## src/rtl/qpsk_hard_rx_pkg.sv

```systemverilog
// qpsk_pkg: shared QPSK receiver constants, FSM states and bit/symbol mapping helpers.
package qpsk_pkg;
   localparam int BI      = 12;
   localparam int NUM_SYM = 320000;
   // Bit value that the transmitter sends as -A; the other value goes out as +A.
   localparam logic NEG_BIT = 1'b1;
   typedef enum logic [1:0] {IDLE, RUN, DONE} state_t;
   function automatic logic decide(logic neg);
      return neg ? NEG_BIT : ~NEG_BIT;
   endfunction
   function automatic logic [1:0] popcount2(logic [1:0] v);
      return {1'b0, v[1]} + {1'b0, v[0]};
   endfunction
endpackage

```

## src/rtl/qpsk_hard_rx_if.sv

```systemverilog
// qpsk_hard_rx_if: control, reference, sample and result signals of the hard-decision receiver.
interface qpsk_hard_rx_if #(
   parameter int BI    = 12,
   parameter int SYM_W = 19,
   parameter int ERR_W = 20
);
   logic                    start;
   logic                    tx_valid;
   logic [1:0]              tx_bits;
   logic                    rx_valid;
   logic signed [BI-1:0]    y_real;
   logic signed [BI-1:0]    y_imag;
   logic                    hard_valid;
   logic [1:0]              hard_bits;
   logic [SYM_W-1:0]        sym_count;
   logic [ERR_W-1:0]        bit_errors;
   logic                    busy;
   logic                    done;
   logic                    overflow;
   logic                    underflow;
   modport master (
      output start, tx_valid, tx_bits, rx_valid, y_real, y_imag,
      input  hard_valid, hard_bits, sym_count, bit_errors, busy, done, overflow, underflow
   );
   modport slave (
      input  start, tx_valid, tx_bits, rx_valid, y_real, y_imag,
      output hard_valid, hard_bits, sym_count, bit_errors, busy, done, overflow, underflow
   );
endinterface

```

## src/rtl/qpsk_hard_rx_ref_fifo.sv

```systemverilog
// ref_fifo: 2-bit synchronous FIFO holding transmitted reference bits; a push on a full FIFO
// is accepted only when a pop frees a slot on the same edge.
module ref_fifo #(
   parameter int DEPTH = 16
)(
   input  logic       clk,
   input  logic       reset,
   input  logic       flush,
   input  logic       push,
   input  logic       pop,
   input  logic [1:0] din,
   output logic [1:0] dout,
   output logic       full,
   output logic       empty
);
   localparam int AW = $clog2(DEPTH);
   logic [1:0]  mem [DEPTH];
   logic [AW:0] wp, rp;
   logic        wr, rd;
   assign empty = wp == rp;
   assign full  = wp[AW] != rp[AW] && wp[AW-1:0] == rp[AW-1:0];
   assign rd    = pop && !empty;
   assign wr    = push && (!full || rd);
   assign dout  = mem[rp[AW-1:0]];
   always_ff @(posedge clk or posedge reset)
      if (reset) begin
         wp <= '0;
         rp <= '0;
      end else if (flush) begin
         wp <= '0;
         rp <= '0;
      end else begin
         wp <= wr ? wp + 1'b1 : wp;
         rp <= rd ? rp + 1'b1 : rp;
      end
   always_ff @(posedge clk)
      if (wr && !flush) mem[wp[AW-1:0]] <= din;
endmodule

```

## src/rtl/qpsk_hard_rx.sv

```systemverilog
// qpsk_hard_rx: hard-decision QPSK receiver; compares decisions with buffered reference bits
// and accumulates symbol and bit-error counts for one BER run.
module qpsk_hard_rx #(
   parameter int BI         = qpsk_pkg::BI,
   parameter int NUM_SYM    = qpsk_pkg::NUM_SYM,
   parameter int FIFO_DEPTH = 16,
   parameter int SYM_W      = 19,
   parameter int ERR_W      = 20
)(
   input logic           clk,
   input logic           reset,
   qpsk_hard_rx_if.slave bus
);
   import qpsk_pkg::*;
   state_t               state_q, state_d;
   logic signed [BI-1:0] yr, yi;
   logic [1:0]           dec, ref_bits, errs, hard_bits_q;
   logic                 run, push, rx, pop, empty, full, last;
   logic                 hard_valid_q, overflow_q, underflow_q;
   logic [SYM_W-1:0]     sym_q;
   logic [ERR_W-1:0]     err_q;
   logic [ERR_W:0]       err_sum;
   assign yr      = bus.y_real;
   assign yi      = bus.y_imag;
   assign dec     = {decide(yr < 0), decide(yi < 0)};
   // A start cycle ignores data inputs; the run begins on the following cycle.
   assign run     = state_q == RUN && !bus.start;
   assign push    = run && bus.tx_valid;
   assign rx      = run && bus.rx_valid;
   assign pop     = rx && !empty;
   assign errs    = popcount2(ref_bits ^ dec);
   assign err_sum = {1'b0, err_q} + (ERR_W+1)'(errs);
   assign last    = sym_q == SYM_W'(NUM_SYM - 1);
   ref_fifo #(.DEPTH(FIFO_DEPTH)) u_fifo (
      .clk   (clk),
      .reset (reset),
      .flush (bus.start),
      .push  (push),
      .pop   (pop),
      .din   (bus.tx_bits),
      .dout  (ref_bits),
      .full  (full),
      .empty (empty)
   );
   always_comb begin
      state_d = state_q;
      if (bus.start) state_d = RUN;
      else if (run && pop && last) state_d = DONE;
   end
   always_ff @(posedge clk or posedge reset)
      if (reset) state_q <= IDLE;
      else state_q <= state_d;
   always_ff @(posedge clk or posedge reset)
      if (reset) begin
         hard_valid_q <= 1'b0;
         hard_bits_q  <= 2'b00;
         sym_q        <= '0;
         err_q        <= '0;
         overflow_q   <= 1'b0;
         underflow_q  <= 1'b0;
      end else if (bus.start) begin
         hard_valid_q <= 1'b0;
         sym_q        <= '0;
         err_q        <= '0;
         overflow_q   <= 1'b0;
         underflow_q  <= 1'b0;
      end else begin
         hard_valid_q <= rx;
         hard_bits_q  <= rx ? dec : hard_bits_q;
         sym_q        <= pop ? sym_q + 1'b1 : sym_q;
         err_q        <= !pop ? err_q : err_sum[ERR_W] ? '1 : err_sum[ERR_W-1:0];
         overflow_q   <= overflow_q | (push & full & !pop);
         underflow_q  <= underflow_q | (rx & empty);
      end
   assign bus.hard_valid = hard_valid_q;
   assign bus.hard_bits  = hard_bits_q;
   assign bus.sym_count  = sym_q;
   assign bus.bit_errors = err_q;
   assign bus.busy       = state_q == RUN;
   assign bus.done       = state_q == DONE;
   assign bus.overflow   = overflow_q;
   assign bus.underflow  = underflow_q;
endmodule

```

## src/flat_wrapper.sv

```systemverilog
// flat-port wrapper written by rule: the top's interface ports become plain ports
module qpsk_hard_rx_flat import qpsk_pkg::*;
#(
   parameter int BI         = qpsk_pkg::BI,
   parameter int NUM_SYM    = qpsk_pkg::NUM_SYM,
   parameter int FIFO_DEPTH = 16,
   parameter int SYM_W      = 19,
   parameter int ERR_W      = 20
)
  (clk, reset, bus_start, bus_tx_valid, bus_tx_bits, bus_rx_valid, bus_y_real, bus_y_imag, bus_hard_valid, bus_hard_bits, bus_sym_count, bus_bit_errors, bus_busy, bus_done, bus_overflow, bus_underflow);
  qpsk_hard_rx_if #(.BI(BI), .SYM_W(SYM_W), .ERR_W(ERR_W)) bus_i ();
  input logic clk;
  input logic reset;
  input wire logic [$bits(bus_i.start)-1:0] bus_start;
  input wire logic [$bits(bus_i.tx_valid)-1:0] bus_tx_valid;
  input wire logic [$bits(bus_i.tx_bits)-1:0] bus_tx_bits;
  input wire logic [$bits(bus_i.rx_valid)-1:0] bus_rx_valid;
  input wire logic [$bits(bus_i.y_real)-1:0] bus_y_real;
  input wire logic [$bits(bus_i.y_imag)-1:0] bus_y_imag;
  output wire logic [$bits(bus_i.hard_valid)-1:0] bus_hard_valid;
  output wire logic [$bits(bus_i.hard_bits)-1:0] bus_hard_bits;
  output wire logic [$bits(bus_i.sym_count)-1:0] bus_sym_count;
  output wire logic [$bits(bus_i.bit_errors)-1:0] bus_bit_errors;
  output wire logic [$bits(bus_i.busy)-1:0] bus_busy;
  output wire logic [$bits(bus_i.done)-1:0] bus_done;
  output wire logic [$bits(bus_i.overflow)-1:0] bus_overflow;
  output wire logic [$bits(bus_i.underflow)-1:0] bus_underflow;
  assign bus_i.start = bus_start;
  assign bus_i.tx_valid = bus_tx_valid;
  assign bus_i.tx_bits = bus_tx_bits;
  assign bus_i.rx_valid = bus_rx_valid;
  assign bus_i.y_real = bus_y_real;
  assign bus_i.y_imag = bus_y_imag;
  assign bus_hard_valid = bus_i.hard_valid;
  assign bus_hard_bits = bus_i.hard_bits;
  assign bus_sym_count = bus_i.sym_count;
  assign bus_bit_errors = bus_i.bit_errors;
  assign bus_busy = bus_i.busy;
  assign bus_done = bus_i.done;
  assign bus_overflow = bus_i.overflow;
  assign bus_underflow = bus_i.underflow;
  qpsk_hard_rx #(.BI(BI), .NUM_SYM(NUM_SYM), .FIFO_DEPTH(FIFO_DEPTH), .SYM_W(SYM_W), .ERR_W(ERR_W)) u_core (.clk(clk), .reset(reset), .bus(bus_i));
endmodule
```

## config.mk

```make
export PLATFORM = asap7
export DESIGN_NAME = qpsk_hard_rx_flat
export DESIGN_NICKNAME = d
export VERILOG_FILES = /design/src/rtl/qpsk_hard_rx_pkg.sv /design/src/rtl/qpsk_hard_rx_if.sv /design/src/rtl/qpsk_hard_rx_ref_fifo.sv /design/src/rtl/qpsk_hard_rx.sv /design/src/flat_wrapper.sv
export SDC_FILE = /design/constraint.sdc
export NUM_CORES = 1
export LEC_CHECK = 0
export ABC_AREA = 1
export BUFFER_PORTS_ARGS = -buffer_cell BUFx4_ASAP7_75t_R
export CORE_MARGIN = 1
export CORE_UTILIZATION = 45
export CORNER = TC
export DETAILED_ROUTE_END_ITERATION = 12
export PLACE_DENSITY_LB_ADDON = 0.12
export RECOVER_POWER = 100
export SKIP_LAST_GASP = 1
export SYNTH_ARGS = -nofsm -noshare
export SYNTH_HDL_FRONTEND = slang
export SYNTH_HIERARCHICAL = 1
export SYNTH_MINIMUM_KEEP_SIZE = 0
export SYNTH_SLANG_ARGS = --single-unit
```

## constraint.sdc

```tcl
# times in ps, capacitances in fF
create_clock -name clk -period 570 [get_ports clk]
set_input_delay 28.5 -clock clk [delete_from_list [all_inputs] [get_ports clk]]
set_output_delay 28.5 -clock clk [all_outputs]
set_load 3 [all_outputs]
```

Yosys cells after proc, flatten, opt, wreduce, memory -nomap -nowiden
Memory sizes are Yosys's and may differ from the RTL's.
Index checks and enable logic that the tools add are counted.
{"block": "classes", "mul": 0, "eq_ne": 6, "bitwise_logic": 7, "shifts": 0, "mux": 18, "add_sub_neg": 5, "n_lt_le_gt_ge": 2, "n_reduce_logical": 20, "div": 0}
{"cell": "$mux 20", "n": 3}
{"cell": "$mux 19", "n": 2}
{"cell": "$lt 12x1->1 const B", "n": 2}
{"cell": "$add 20x2->21", "n": 1}
{"cell": "$mux 5", "n": 4}
{"cell": "$add 19x1->19 const B", "n": 1}
{"cell": "$eq 19x19->1 const B", "n": 1}
{"cell": "$add 5x1->5 const B", "n": 2}
{"cell": "$logic_and 1x1->1", "n": 10}
{"cell": "$reduce_bool 2->1", "n": 4}
{"cell": "$mux 1", "n": 7}
{"cell": "$eq 5x5->1", "n": 1}
{"cell": "$eq 4x4->1", "n": 1}
{"cell": "$logic_not 1->1", "n": 4}
{"cell": "$mux 2", "n": 2}
{"cell": "$and 1x1->1", "n": 3}
{"cell": "$add 1x1->2", "n": 1}
{"cell": "$eq 2x1->1 const B", "n": 1}
{"cell": "$eq 2x2->1 const B", "n": 1}
{"cell": "$or 1x1->1", "n": 2}
{"cell": "$reduce_and 2->1", "n": 1}
{"cell": "$xor 2x2->2", "n": 1}
{"cell": "$logic_or 1x1->1", "n": 1}
{"cell": "$ne 1x1->1", "n": 1}
{"cell": "$not 1->1", "n": 1}
{"block": "word_totals", "regBits": 56, "romBits": 0, "latch_bits": 0, "mem_count": 1, "elab_cells": 68, "output_inout_bits": 46, "in_bits": 31, "ram_bits": 32}
{"name": "u_core.u_fifo.mem", "depth": 16, "word_bits": 2, "rd": 1, "rd_ports_with_merged_regs": 0, "wr": 1, "line_no": "qpsk_hard_rx_ref_fifo.sv:17", "rtl": "logic [1:0] mem [DEPTH];"}

Depth between registers and ports, before layout
Gate-level depths: netlist (run 1).
{"block": "depth", "ltp_word": 10, "depth_mapped": 18, "depth_no_buf": 16}

Hierarchy
Netlist (run 1), hierarchy kept.
{"module": "ref_fifo", "cells_per_inst": 343, "instances": 1, "area_each_um2": 44.425, "seq_area_each_um2": 13.122}
{"module": "qpsk_hard_rx", "cells_per_inst": 311, "instances": 1, "area_each_um2": 42.253, "seq_area_each_um2": 17.438}

Worst setup path after synthesis (run 1)
No wires, ideal clock.
{"block": "synth_timing", "path_kind": "register to register", "start": "reg u_core.u_fifo.rp[0]", "end": "reg u_core.err_q[10], in the netlist u_core/bus.bit_errors[10]", "setup_slack_ps": 67.5, "period_less_slack_ps": 502.5, "stages_incl_launch_ff": 19, "arrival_ps": 474.5, "path_buffers": 2, "setup_ps": 28.0, "t_required_ps": 542.0, "path_cell_list": "DFFASRHQNx1 INVx1 BUFx2 AO21x1 OAI22x1 NAND2x1 AO21x1 OAI21x1 XOR2x2 FAx1 INVx1 AND3x1 BUFx3 NAND2x1 NOR2x1 NAND2x1 XOR2x2 OAI21x1 OAI21x1"}
{"block": "synth_between", "elab_chain_cells": 7, "word_cells_on_any_way": 11, "cone_classes": "2 x add/sub; 1 x eq/ne; 3 x mux; 1 x bitwise; 3 x reduce/logical; 1 x memory"}
{"element": "from (decl)", "line_no": "qpsk_hard_rx_ref_fifo.sv:18", "rtl": "logic [AW:0] wp, rp;"}
{"element": "from (signal assigned)", "line_no": "qpsk_hard_rx_ref_fifo.sv:34", "rtl": "rp <= rd ? rp + 1'b1 : rp;"}
{"element": "$mem_v2 16x2"}
{"element": "named net u_core.ref_bits[0]", "line_no": "qpsk_hard_rx.sv:17", "rtl": "logic [1:0] dec, ref_bits, errs, hard_bits_q;"}
{"element": "$xor 2x2->2", "line_no": "qpsk_hard_rx.sv:31", "rtl": "assign errs = popcount2(ref_bits ^ dec);"}
{"element": "$add 1x1->2", "line_no": "qpsk_hard_rx_pkg.sv:12", "rtl": "return {1'b0, v[1]} + {1'b0, v[0]};"}
{"element": "$add 20x2->21", "line_no": "qpsk_hard_rx.sv:32", "rtl": "assign err_sum = {1'b0, err_q} + (ERR_W+1)'(errs);"}
{"element": "$mux 20 (2 in series)", "line_no": "qpsk_hard_rx.sv:71", "rtl": "err_q <= !pop ? err_q : err_sum[ERR_W] ? '1 : err_sum[ERR_W-1:0];"}
{"element": "$mux 20", "line_no": "qpsk_hard_rx.sv:61", "rtl": "end else if (bus.start) begin"}
{"element": "to (signal assigned)", "line_no": "qpsk_hard_rx.sv:71"}
{"element": "to (decl)", "line_no": "qpsk_hard_rx.sv:21", "rtl": "logic [ERR_W-1:0] err_q;"}
The timed path passes the listed nets, and every way through them passes these cells. The select of a mux whose other input is x is not followed.
A chain may end at the register's enable or synchronous reset.

Worst setup path in the final report (run 1)
{"block": "layout_timing", "start": "reg u_core.u_fifo.rp[0]", "end": "reg u_core.err_q[18], in the netlist u_core/bus.bit_errors[18]"}
The elaborated chain is that of the path after synthesis.

==> run_results.csv, run 1 <==
group,metric,value,unit
yosys,synthArstFlopShare,63.6,%
floorplan,io_pins,77,
worst_setup_path,cp_data_required_time,618,ps
global_route,grt-ovfl-total,0,
yosys,synth_top_area_share,24.5,%
final_layout,fillers,1056,
worst_setup_path,cp_max_fo,15,
cts,clockBufferDepth,2,
cts,cts_tree,"built",
timing,setup_violations,0,
timing,final-max-slew-violation-count,47,
power_and_ir_drop,vdd_ir_drop_max,1.06,mV
power_and_ir_drop,cellLeakagePower,79.6,nW
routing,post_drt_wl_per_cell,1.92,µm
final_layout,final_nets,787,
final_layout,drive_gt1_share,22.2,%
worst_setup_path,crit_top_cell,"AO21x1",
yosys,postSynthAreaPerCell,0.133,µm²
flow_run,drv_cap,0,
hold_path,min_path_type,"in2async",
cts,cts-resized-gates,0,
routing,drt_iter0_drc,106,
final_layout,fin_util,50.5,%
worst_setup_path,critical_path.cell_chain,"INVx1 -> BUFx3 -> AO21x1 -> AO21x1 -> AND3x1 -> OAI21x1 -> XOR2x2 -> FAx1 -> INVx1 -> AND3x1 -> AND2x2 -> NAND2x2 -> NOR2x1 -> NAND3x1 -> NAND2x1 -> AO21x1",
final_layout,register_area,30.6,µm²
yosys,syn-cell-area,86.7,µm²
yosys,ys.flop_type,"DFFASRHQNx1",
global_route,grt_pass1_vias,5456,
cts,clk_pin_slew_worst_paths,27,ps
worst_setup_path,critPathTopFamily,"simple AND/OR/NAND/NOR gates",
placement,dp_hpwl,1230,µm
cts,clk_latency,65,ps
floorplan,initial_utilization,45.5,%
final_layout,synthToLayoutAreaGrowth,10.8,%
routing,wl,1660,µm
floorplan,die_h,15.9,µm
routing,ant_nets,0,
timing,rsz0062_at_grt,"no",
yosys,synth-seq-cells,88,
final_layout,multiInputGateArea,46.7,µm²
outcome,outcome,"finished with violations",
timing,hold_viol,0,
worst_setup_path,worstPathArrival,585,ps
worst_setup_path,cp-end-kind,"register",
yosys,synthAdderAreaFrac,0.235,%
final_layout,diodes,0,
timing,worst_pin_slew,411,ps
worst_setup_path,startpoint_type,"register",
placement,port_buffers,54,
outcome,failed_checks,"slew limit",
timing,post-route-period-util,94.2,%
timing,skew,5.54,ps
worst_setup_path,crit_path_top_delay_cell,"DFFASRHQNx1",
floorplan,dieArea,252,µm²
timing,period_needed,537,ps
routing,vias,5678,
placement,gp_congestion,0.561,
yosys,synth_common_cells,"INVx1, OAI21x1, DFFASRHQNx1",
yosys,yosys.area_share.simple,29.3,%
yosys,synth_compound_area_share,20.4,%
power_and_ir_drop,power.density,3210,nW/µm²
yosys,yosysWarnings,34,
cts,clock-sinks,88,
floorplan,die_w,15.9,µm
cts,numCtsBuffers,9,
floorplan,rows,51,
worst_setup_path,slowest_delay,65,ps
cts,cts_htree_levels,3,
timing,finalWorstSetupSlack,33.0,ps
yosys,seq_area_frac_synth,35.3,%
routing,drtPass1Iterations,3,
yosys,yosys.area_share.xor_xnor,4.32,%
cts,postCtsSetupBuffers,0,
cts,clockRootBuffer,"BUFx4",
timing,maxSlewHeadroom,-28.5,%
yosys,ys_types,40,
worst_setup_path,criticalPathCategory,"reg2reg",
timing,fmax,1860,MHz
timing,tns,0,ps
yosys,synth_area_leaders,"DFFASRHQNx1, DFFHQNx1, OAI21x1",
routing,viasPerCell,6.59,
global_route,grtUsageTotal,8.34,%
yosys,yosys.area.top_type,"DFFASRHQNx1",
floorplan,core-area,190,µm²
worst_setup_path,path_buf_inv,3,
placement,dp_slack,38.0,ps
yosys,synth_cells,654,
yosys,synth_comb_area_leader,"simple AND/OR/NAND/NOR gates",
routing,drcViolationCount,0,
global_route,grt_pass1_wl,2700,µm
timing,whs,1.32,ps
global_route,grt_max_degree,47,
yosys,yosysMostFrequentCell,"INVx1",
## path summary, 6_finish.rpt
check,from,slack (ps),to,cells past startpoint
min in group clk,bus_rx_valid,4,u_core/bus.hard_valid,2
min,reset,1,u_core/u_fifo/wp[0],3
max,u_core/u_fifo/rp[0],33,u_core/bus.bit_errors[18],16
max reg2reg,u_core/u_fifo/rp[0],33,u_core/bus.bit_errors[18],16
min reg2reg,u_core/bus.sym_count[15],58,u_core/bus.sym_count[15],1
max in group asynchronous,reset,411,u_core/bus.bit_errors[5],3
## stage by stage
stage	total power, mW	cells	cell area (µm²)
after floorplan	0.198	708	89.0
after global placement	0.204	842	94.6
after detailed placement	0.205	842	94.6
after CTS	0.312	862	96.5
after global routing	0.319	862	96.1
final	0.308	862	96.1
## report_power, final
group	internal (mW)	switching (mW)
sequential	0.138	0.00337
combinational	0.0212	0.0361
clock	0.0490	0.0601
## layout by cell type, fill, tap and decap left out, types with 4 or more instances in the layout
cell type / Yosys / routed
DFFASRHQNx1: 56 / 56
OA21x2: 14 / 14
OR4x1: 4 / 4
OAI22x1: 12 / 12
NAND2x2: 25 / 23
AO21x1: 39 / 39
XOR2x2: 17 / 17
NOR2x2: 5 / 5
AND2x2: 17 / 19
OR3x1: 8 / 8
AND3x1: 17 / 19
INVx1: 114 / 120
BUFx4: 0 / 63
BUFx2: 11 / 10
DFFHQNx1: 32 / 32
AOI21x1: 18 / 18
XNOR2x1: 4 / 4
NOR2x1: 50 / 50
BUFx3: 5 / 4
OAI21x1: 68 / 68
NAND2x1: 53 / 55
AND4x1: 4 / 4
TIEHIx1: 2 / 56
NAND3x1: 39 / 39
OA211x2: 4 / 4
## cell type report
class                      count  area share, %
tie                           56           2.55
timing repair buffer          64           6.56
sequential                    88           31.8
multi-input combinational    413           48.6
clock buffer                  16           1.72
tap                          102           3.10
inverter                     123           5.68
## flip-flops by register name, summed over array words and instances, names as in the netlist, 2 cells and up
signal	count
u_core/bus.bit_errors	20
u_core/bus.hard_bits	2
u_core/bus.sym_count	19
u_core/state_q	2
u_core/u_fifo/mem	32
u_core/u_fifo/rp	5
u_core/u_fifo/wp	5
## repair_timing
| item | CTS | global route |
|---|---|---|
| hold buffers | 4 | 0 |
| hold endpoints to repair | 13 | 0 |
| endpoints found under the setup margin | 0 | 0 |
## worst reg2reg max path: stages (launching register included)
cell and delay (ps):
DFFASRHQNx1 65, INVx1 53, BUFx3 40, AO21x1 19
AO21x1 16, AND3x1 27, OAI21x1 13, XOR2x2 38
FAx1 26, INVx1 20, AND3x1 58, AND2x2 46
NAND2x2 19, NOR2x1 25, NAND3x1 20, NAND2x1 15
AO21x1 20
## cell families (layout without fill, tap and decap cells)
group | count (synthesis) | in the layout
other | 2 | 56
and+or+nand+nor | 230 | 230
DFF | 88 | 88
adders and majority gates | 1 | 1
xor gates and xnor gates | 23 | 23
AOI/OAI and AO/OA | 159 | 159
buffers and inverters | 151 | 203
## layer usage
layer	vias up	GRT usage, %	wire length (µm)
M7	-	0	0
M6	0	0	0
M5	0	2.02	37
M4	40	1.71	89
M3	214	17.3	834
M2	3206	19.5	697
M1	2218	-	-
(Power assumes the default switching activity.)
==> inputs of run 2 (changes only) <==
--- a/config.mk
+++ b/config.mk
@@ -7,8 +7,9 @@
 export LEC_CHECK = 0
 export ABC_AREA = 1
 export BUFFER_PORTS_ARGS = -buffer_cell BUFx4_ASAP7_75t_R
+export CORE_ASPECT_RATIO = 1.25
 export CORE_MARGIN = 1
-export CORE_UTILIZATION = 45
+export CORE_UTILIZATION = 60
 export CORNER = TC
 export DETAILED_ROUTE_END_ITERATION = 12
 export PLACE_DENSITY_LB_ADDON = 0.12
==> run_results.csv, run 2 (synthesis results as in run 1) <==
group,metric,value,unit
timing,whs,3.10,ps
worst_setup_path,worstPathArrival,583,ps
timing,final-max-slew-violation-count,47,
timing,post-route-period-util,94.6,%
placement,dp.cells,839,
timing,period_needed,539,ps
cts,clk_latency,65,ps
floorplan,rows,49,
power_and_ir_drop,power.density,3170,nW/µm²
global_route,grt_pass1_vias,5408,
hold_path,min_path_type,"in2reg",
hold_path,hold_start,"bus_rx_valid",
final_layout,largest_reg_flops,32,
worst_setup_path,reg2reg_from,"u_core/u_fifo/rp[0]",
routing,wl,1590,µm
floorplan,die_w,12.8,µm
hold_path,whs_endpoint,"u_core/bus.hard_valid",
routing,vias,5638,
routing,viasPerCell,6.59,
worst_setup_path,criticalPathCategory,"reg2reg",
hold_path,whs_path_depth,2,
timing,setup_violations,0,
cts,clockRootBuffer,"BUFx4",
timing,maxSlewHeadroom,-26.5,%
final_layout,fillers,790,
worst_setup_path,r2r_cells,16,
final_layout,final_nets,787,
global_route,grt_max_degree,47,
timing,fmax,1850,MHz
worst_setup_path,cp_max_fo,23,
power_and_ir_drop,p_total,0.303,mW
cts,clockBufferDepth,2,
power_and_ir_drop,vdd_ir_drop_max,1.35,mV
cts,postCtsSetupBuffers,0,
floorplan,die_h,15.4,µm
worst_setup_path,r2r_end,"u_core/bus.bit_errors[17]",
worst_setup_path,startpoint_type,"register",
final_layout,layout_commonest_cell,"INVx1",
global_route,grt_pass1_wl,2620,µm
floorplan,core-area,141,µm²
timing,rsz0062_at_grt,"no",
final_layout,diodes,0,
cts,clk_pin_slew_worst_paths,25,ps
final_layout,mostFrequentLayoutCells,"INVx1, OAI21x1, BUFx4",
final_layout,fin_cells,856,
timing,hold_viol,0,
cts,numCtsBuffers,9,
timing,worst_pin_slew,405,ps
placement,port_buffers,54,
final_layout,synthToLayoutAreaGrowth,10.5,%
placement,dp_hpwl,1200,µm
outcome,outcome,"finished with violations",
routing,post_drt_wl_per_cell,1.86,µm
floorplan,initial_utilization,61.3,%
placement,gp_congestion,0.552,
cts,cts_htree_levels,3,
worst_setup_path,rrSetupSlack,31,ps
floorplan,io_pins,77,
routing,ant_nets,0,
routing,drtPass1Iterations,3,
routing,drcViolationCount,0,
worst_setup_path,cp_data_required_time,613,ps
routing,drt_iter0_drc,89,
final_layout,drive_gt1_share,21.8,%
final_layout,fin_util,67.7,%
worst_setup_path,cp-end-kind,"register",
global_route,grt-ovfl-total,0,
power_and_ir_drop,cellLeakagePower,79.6,nW
floorplan,dieArea,197,µm²
outcome,failed_checks,"slew limit",
cts,cts_tree,"built",
global_route,grtUsageTotal,10.1,%
flow_run,drv_cap,0,
timing,tns,0,ps
timing,skew,5.12,ps
cts,clock-sinks,88,
==> run 2: cell count changes in the layout (fill, tap and decap cells not counted) <==
cell    change
BUFx3       +1
INVx2       -1
BUFx8       +1
NOR2x2      -1
INVx1       +1
NOR2x1      +1
BUFx4f      -2
BUFx2       -2
==> run 2: repair_timing <==
| item | CTS | global route |
|---|---|---|
| hold buffers | 3 | 0 |
| endpoints found under the setup margin | 0 | 0 |
| hold endpoints to repair | 12 | 0 |
| resized for setup | 0 | 0 |
==> run 2: layout make-up <==
| class | count | area (µm²) | area share [%] |
|---|---|---|---|
| Multi-Input combinational cell | 413 | 46.6 | 48.7 |
| Timing Repair Buffer | 64 | 6.31 | 6.59 |
| Tap cell | 98 | 2.86 | 2.98 |
| Clock buffer | 14 | 1.52 | 1.58 |
| Tie cell | 56 | 2.45 | 2.56 |
| Inverter | 123 | 5.44 | 5.68 |
| Sequential cell | 88 | 30.6 | 31.9 |
==> run 2: stage by stage <==
step / instance area (µm²) / setup slack, ps
6_report: 95.7 / 30.5
5_1_grt: 95.7 / 11.3
4_1_cts: 96.3 / 47.9
3_5_place_dp: 94.6 / 48.7
3_3_place_gp: 94.6 / 56.4
2_1_floorplan: 89.0 / 67.5
==> run 2: power breakdown <==
group / leakage, nW / switching (mW) / internal (mW)
combinational: 62.7 / 0.0356 / 0.0210
sequential: 15.1 / 0.00346 / 0.138
clock: 1.82 / 0.0580 / 0.0468
==> run 2: per-layer routing <==
metal | up-vias | routed length, µm | GRT usage (%) | part of all wire (%)
M1 | 2213 | - | - | -
M5 | 0 | 35 | 2.39 | 2.2
M2 | 3151 | 554 | 21.1 | 35
M3 | 225 | 912 | 23.2 | 57
M4 | 49 | 87 | 2.08 | 5.5
M6 | 0 | 0 | 0 | 0
M7 | - | 0 | 0 | 0
==> run 2: worst max-delay path, cell delays in order, from the launching register on <==
cell	delay (ps)
DFFASRHQNx1	65
BUFx2	55
AO21x1	37
AO21x1	23
AO21x1	22
AO21x1	25
OAI21x1	11
XOR2x2	31
FAx1	32
INVx1	18
AND3x1	42
AND2x2	42
NAND2x2	23
NOR2x1	24
NAND3x1	25
AOI21x1	17
OAI21x1	16
==> run 2: how the worst max path moves through the flow <==
| stage | cells past startpoint | start | slack (ps) | end |
|---|---|---|---|---|
| after global placement | 15 | u_core/u_fifo/rp[0] | 56 | u_core/bus.bit_errors[10] |
| after global routing | 16 | u_core/u_fifo/rp[0] | 11 | u_core/bus.bit_errors[17] |
| after floorplan | 18 | u_core/u_fifo/rp[0] | 68 | u_core/bus.bit_errors[10] |
| after detailed placement | 15 | u_core/u_fifo/rp[0] | 49 | u_core/bus.bit_errors[10] |
| after CTS | 13 | u_core/u_fifo/rp[0] | 48 | u_core/bus.bit_errors[4] |
| final | 16 | u_core/u_fifo/rp[0] | 31 | u_core/bus.bit_errors[17] |
==> inputs of run 3 (changes only) <==
--- a/config.mk
+++ b/config.mk
@@ -9,7 +9,7 @@
 export BUFFER_PORTS_ARGS = -buffer_cell BUFx4_ASAP7_75t_R
 export CORE_ASPECT_RATIO = 1.25
 export CORE_MARGIN = 1
-export CORE_UTILIZATION = 60
+export CORE_UTILIZATION = 40
 export CORNER = TC
 export DETAILED_ROUTE_END_ITERATION = 12
 export PLACE_DENSITY_LB_ADDON = 0.12
==> run_results.csv, run 3 (synthesis results as in run 1) <==
group,metric,value,unit
routing,drtPass1Iterations,4,
routing,wl,1680,µm
outcome,failed_checks,"slew limit",
timing,tns,0,ps
routing,drt_iter0_drc,96,
placement,dpl_cell_area,95.4,µm²
worst_setup_path,slowest_delay,64,ps
global_route,grtUsageTotal,7.53,%
final_layout,synthToLayoutAreaGrowth,11.7,%
worst_setup_path,critPathTopFamily,"simple AND/OR/NAND/NOR gates",
placement,port_buffers,54,
timing,finalWorstSetupSlack,46.4,ps
worst_setup_path,critical_path.cell_chain,"BUFx3 -> AO21x1 -> AO21x1 -> AO21x1 -> AO21x1 -> OAI21x1 -> XOR2x2 -> FAx1 -> INVx1 -> AND3x1 -> BUFx2 -> NAND3x1 -> NOR2x2 -> NOR2x1 -> OAI22x1",
timing,maxSlewHeadroom,-26.3,%
worst_setup_path,path_buf_inv,3,
timing,post-route-period-util,91.9,%
global_route,grt_pass1_wl,2720,µm
floorplan,io_pins,77,
timing,rsz0062_at_grt,"no",
timing,hold_viol,0,
power_and_ir_drop,vdd_ir_drop_max,0.964,mV
cts,clk_pin_slew_worst_paths,26,ps
worst_setup_path,path_depth,15,
timing,worst_pin_slew,404,ps
global_route,grt_max_degree,47,
cts,cts_tree,"built",
routing,post_drt_wl_per_cell,1.90,µm
placement,dp_hpwl,1280,µm
timing,fmax,1910,MHz
cts,cts_htree_levels,3,
worst_setup_path,crit_top_cell,"AO21x1",
cts,postCtsSetupBuffers,0,
worst_setup_path,crit_path_top_delay_cell,"DFFASRHQNx1",
worst_setup_path,rrSetupSlack,46,ps
floorplan,rows,60,
worst_setup_path,cp_data_required_time,614,ps
routing,ant_nets,0,
worst_setup_path,cp_max_fo,23,
placement,gp_congestion,0.548,
final_layout,layout_commonest_cell,"INVx1",
global_route,grt-ovfl-total,0,
timing,whs,1.83,ps
final_layout,drive_gt1_share,21.9,%
final_layout,fillers,1189,
outcome,outcome,"finished with violations",
timing,final-max-slew-violation-count,72,
final_layout,fin_cells,882,
worst_setup_path,worstPathArrival,568,ps
cts,numCtsBuffers,9,
cts,clockBufferDepth,2,
worst_setup_path,r2r_cells,15,
worst_setup_path,cp-end-kind,"register",
routing,viasPerCell,6.39,
final_layout,finalInstanceArea,96.9,µm²
cts,cts-resized-gates,0,
routing,drcViolationCount,0,
power_and_ir_drop,power.density,3290,nW/µm²
flow_run,drv_cap,0,
worst_setup_path,reg2reg_from,"u_core/u_fifo/rp[0]",
worst_setup_path,startpoint_type,"register",
global_route,grt_pass1_vias,5554,
timing,setup_violations,0,
timing,period_needed,524,ps
floorplan,die_h,18.5,µm
cts,clk_latency,66,ps
timing,skew,4.92,ps
final_layout,final_nets,790,
final_layout,diodes,0,
hold_path,min_path_type,"in2async",
floorplan,core-area,213,µm²
worst_setup_path,criticalPathCategory,"reg2reg",
floorplan,die_w,15.2,µm
final_layout,largest_reg_flops,32,
cts,clock-sinks,88,
power_and_ir_drop,cellLeakagePower,80.5,nW
floorplan,dieArea,280,µm²
worst_setup_path,r2r_end,"u_core/bus.bit_errors[4]",
floorplan,initial_utilization,40.8,%
final_layout,mostFrequentLayoutCells,"INVx1, OAI21x1, BUFx4",
placement,dp_slack,49.5,ps
cts,clockRootBuffer,"BUFx4",
power_and_ir_drop,p_total,0.318,mW
cts,hold_buffers,4,
placement,dp.cells,863,
final_layout,fin_util,45.6,%
routing,vias,5637,
run 3: layer usage:
metal / part of all wire (%) / up-vias / wire (µm) / global-route usage, %
M1: - / 2220 / - / -
M2: 39 / 3211 / 654 / 16.4
M3: 54 / 167 / 904 / 16.6
M4: 5.1 / 39 / 85 / 1.76
M5: 2.0 / 0 / 34 / 1.66
M6: 0 / 0 / 0 / 0
M7: 0 / - / 0 / 0
run 3: how the worst max path moves through the flow:
| stage | from | endpoint | slack [ps] |
|---|---|---|---|
| floorplan | u_core/u_fifo/rp[0] | u_core/bus.bit_errors[10] | 68 |
| global placement | u_core/u_fifo/rp[0] | u_core/bus.bit_errors[4] | 51 |
| detailed placement | u_core/u_fifo/rp[0] | u_core/bus.bit_errors[3] | 50 |
| CTS | u_core/u_fifo/rp[0] | u_core/bus.bit_errors[3] | 46 |
| global route | u_core/u_fifo/rp[0] | u_core/bus.bit_errors[12] | 21 |
| finish | u_core/u_fifo/rp[0] | u_core/bus.bit_errors[4] | 46 |
run 3: worst reg2reg max path, stage delays in order, from the launching register on:
cell	delay, ps
DFFASRHQNx1	64
BUFx3	43
AO21x1	38
AO21x1	22
AO21x1	21
AO21x1	24
OAI21x1	11
XOR2x2	29
FAx1	26
INVx1	19
AND3x1	50
BUFx2	35
NAND3x1	23
NOR2x2	54
NOR2x1	30
OAI22x1	16
run 3: layout make-up:
type | instances | area, µm² | area share (%)
flip-flops and latches | 88 | 30.6 | 31.6
well taps | 120 | 3.50 | 3.61
inverters | 123 | 5.44 | 5.61
clock inverters | 1 | 0.0729 | 0.0753
tie cells | 56 | 2.45 | 2.53
multi-input cells | 413 | 46.5 | 48.0
repair buffers | 67 | 6.56 | 6.77
clock buffers | 14 | 1.78 | 1.84
run 3: report_power, final:
part | total [mW] | switching [mW] | internal [mW]
combinational | 0.0566 | 0.0354 | 0.0212
clock | 0.120 | 0.0613 | 0.0587
sequential | 0.142 | 0.00338 | 0.138
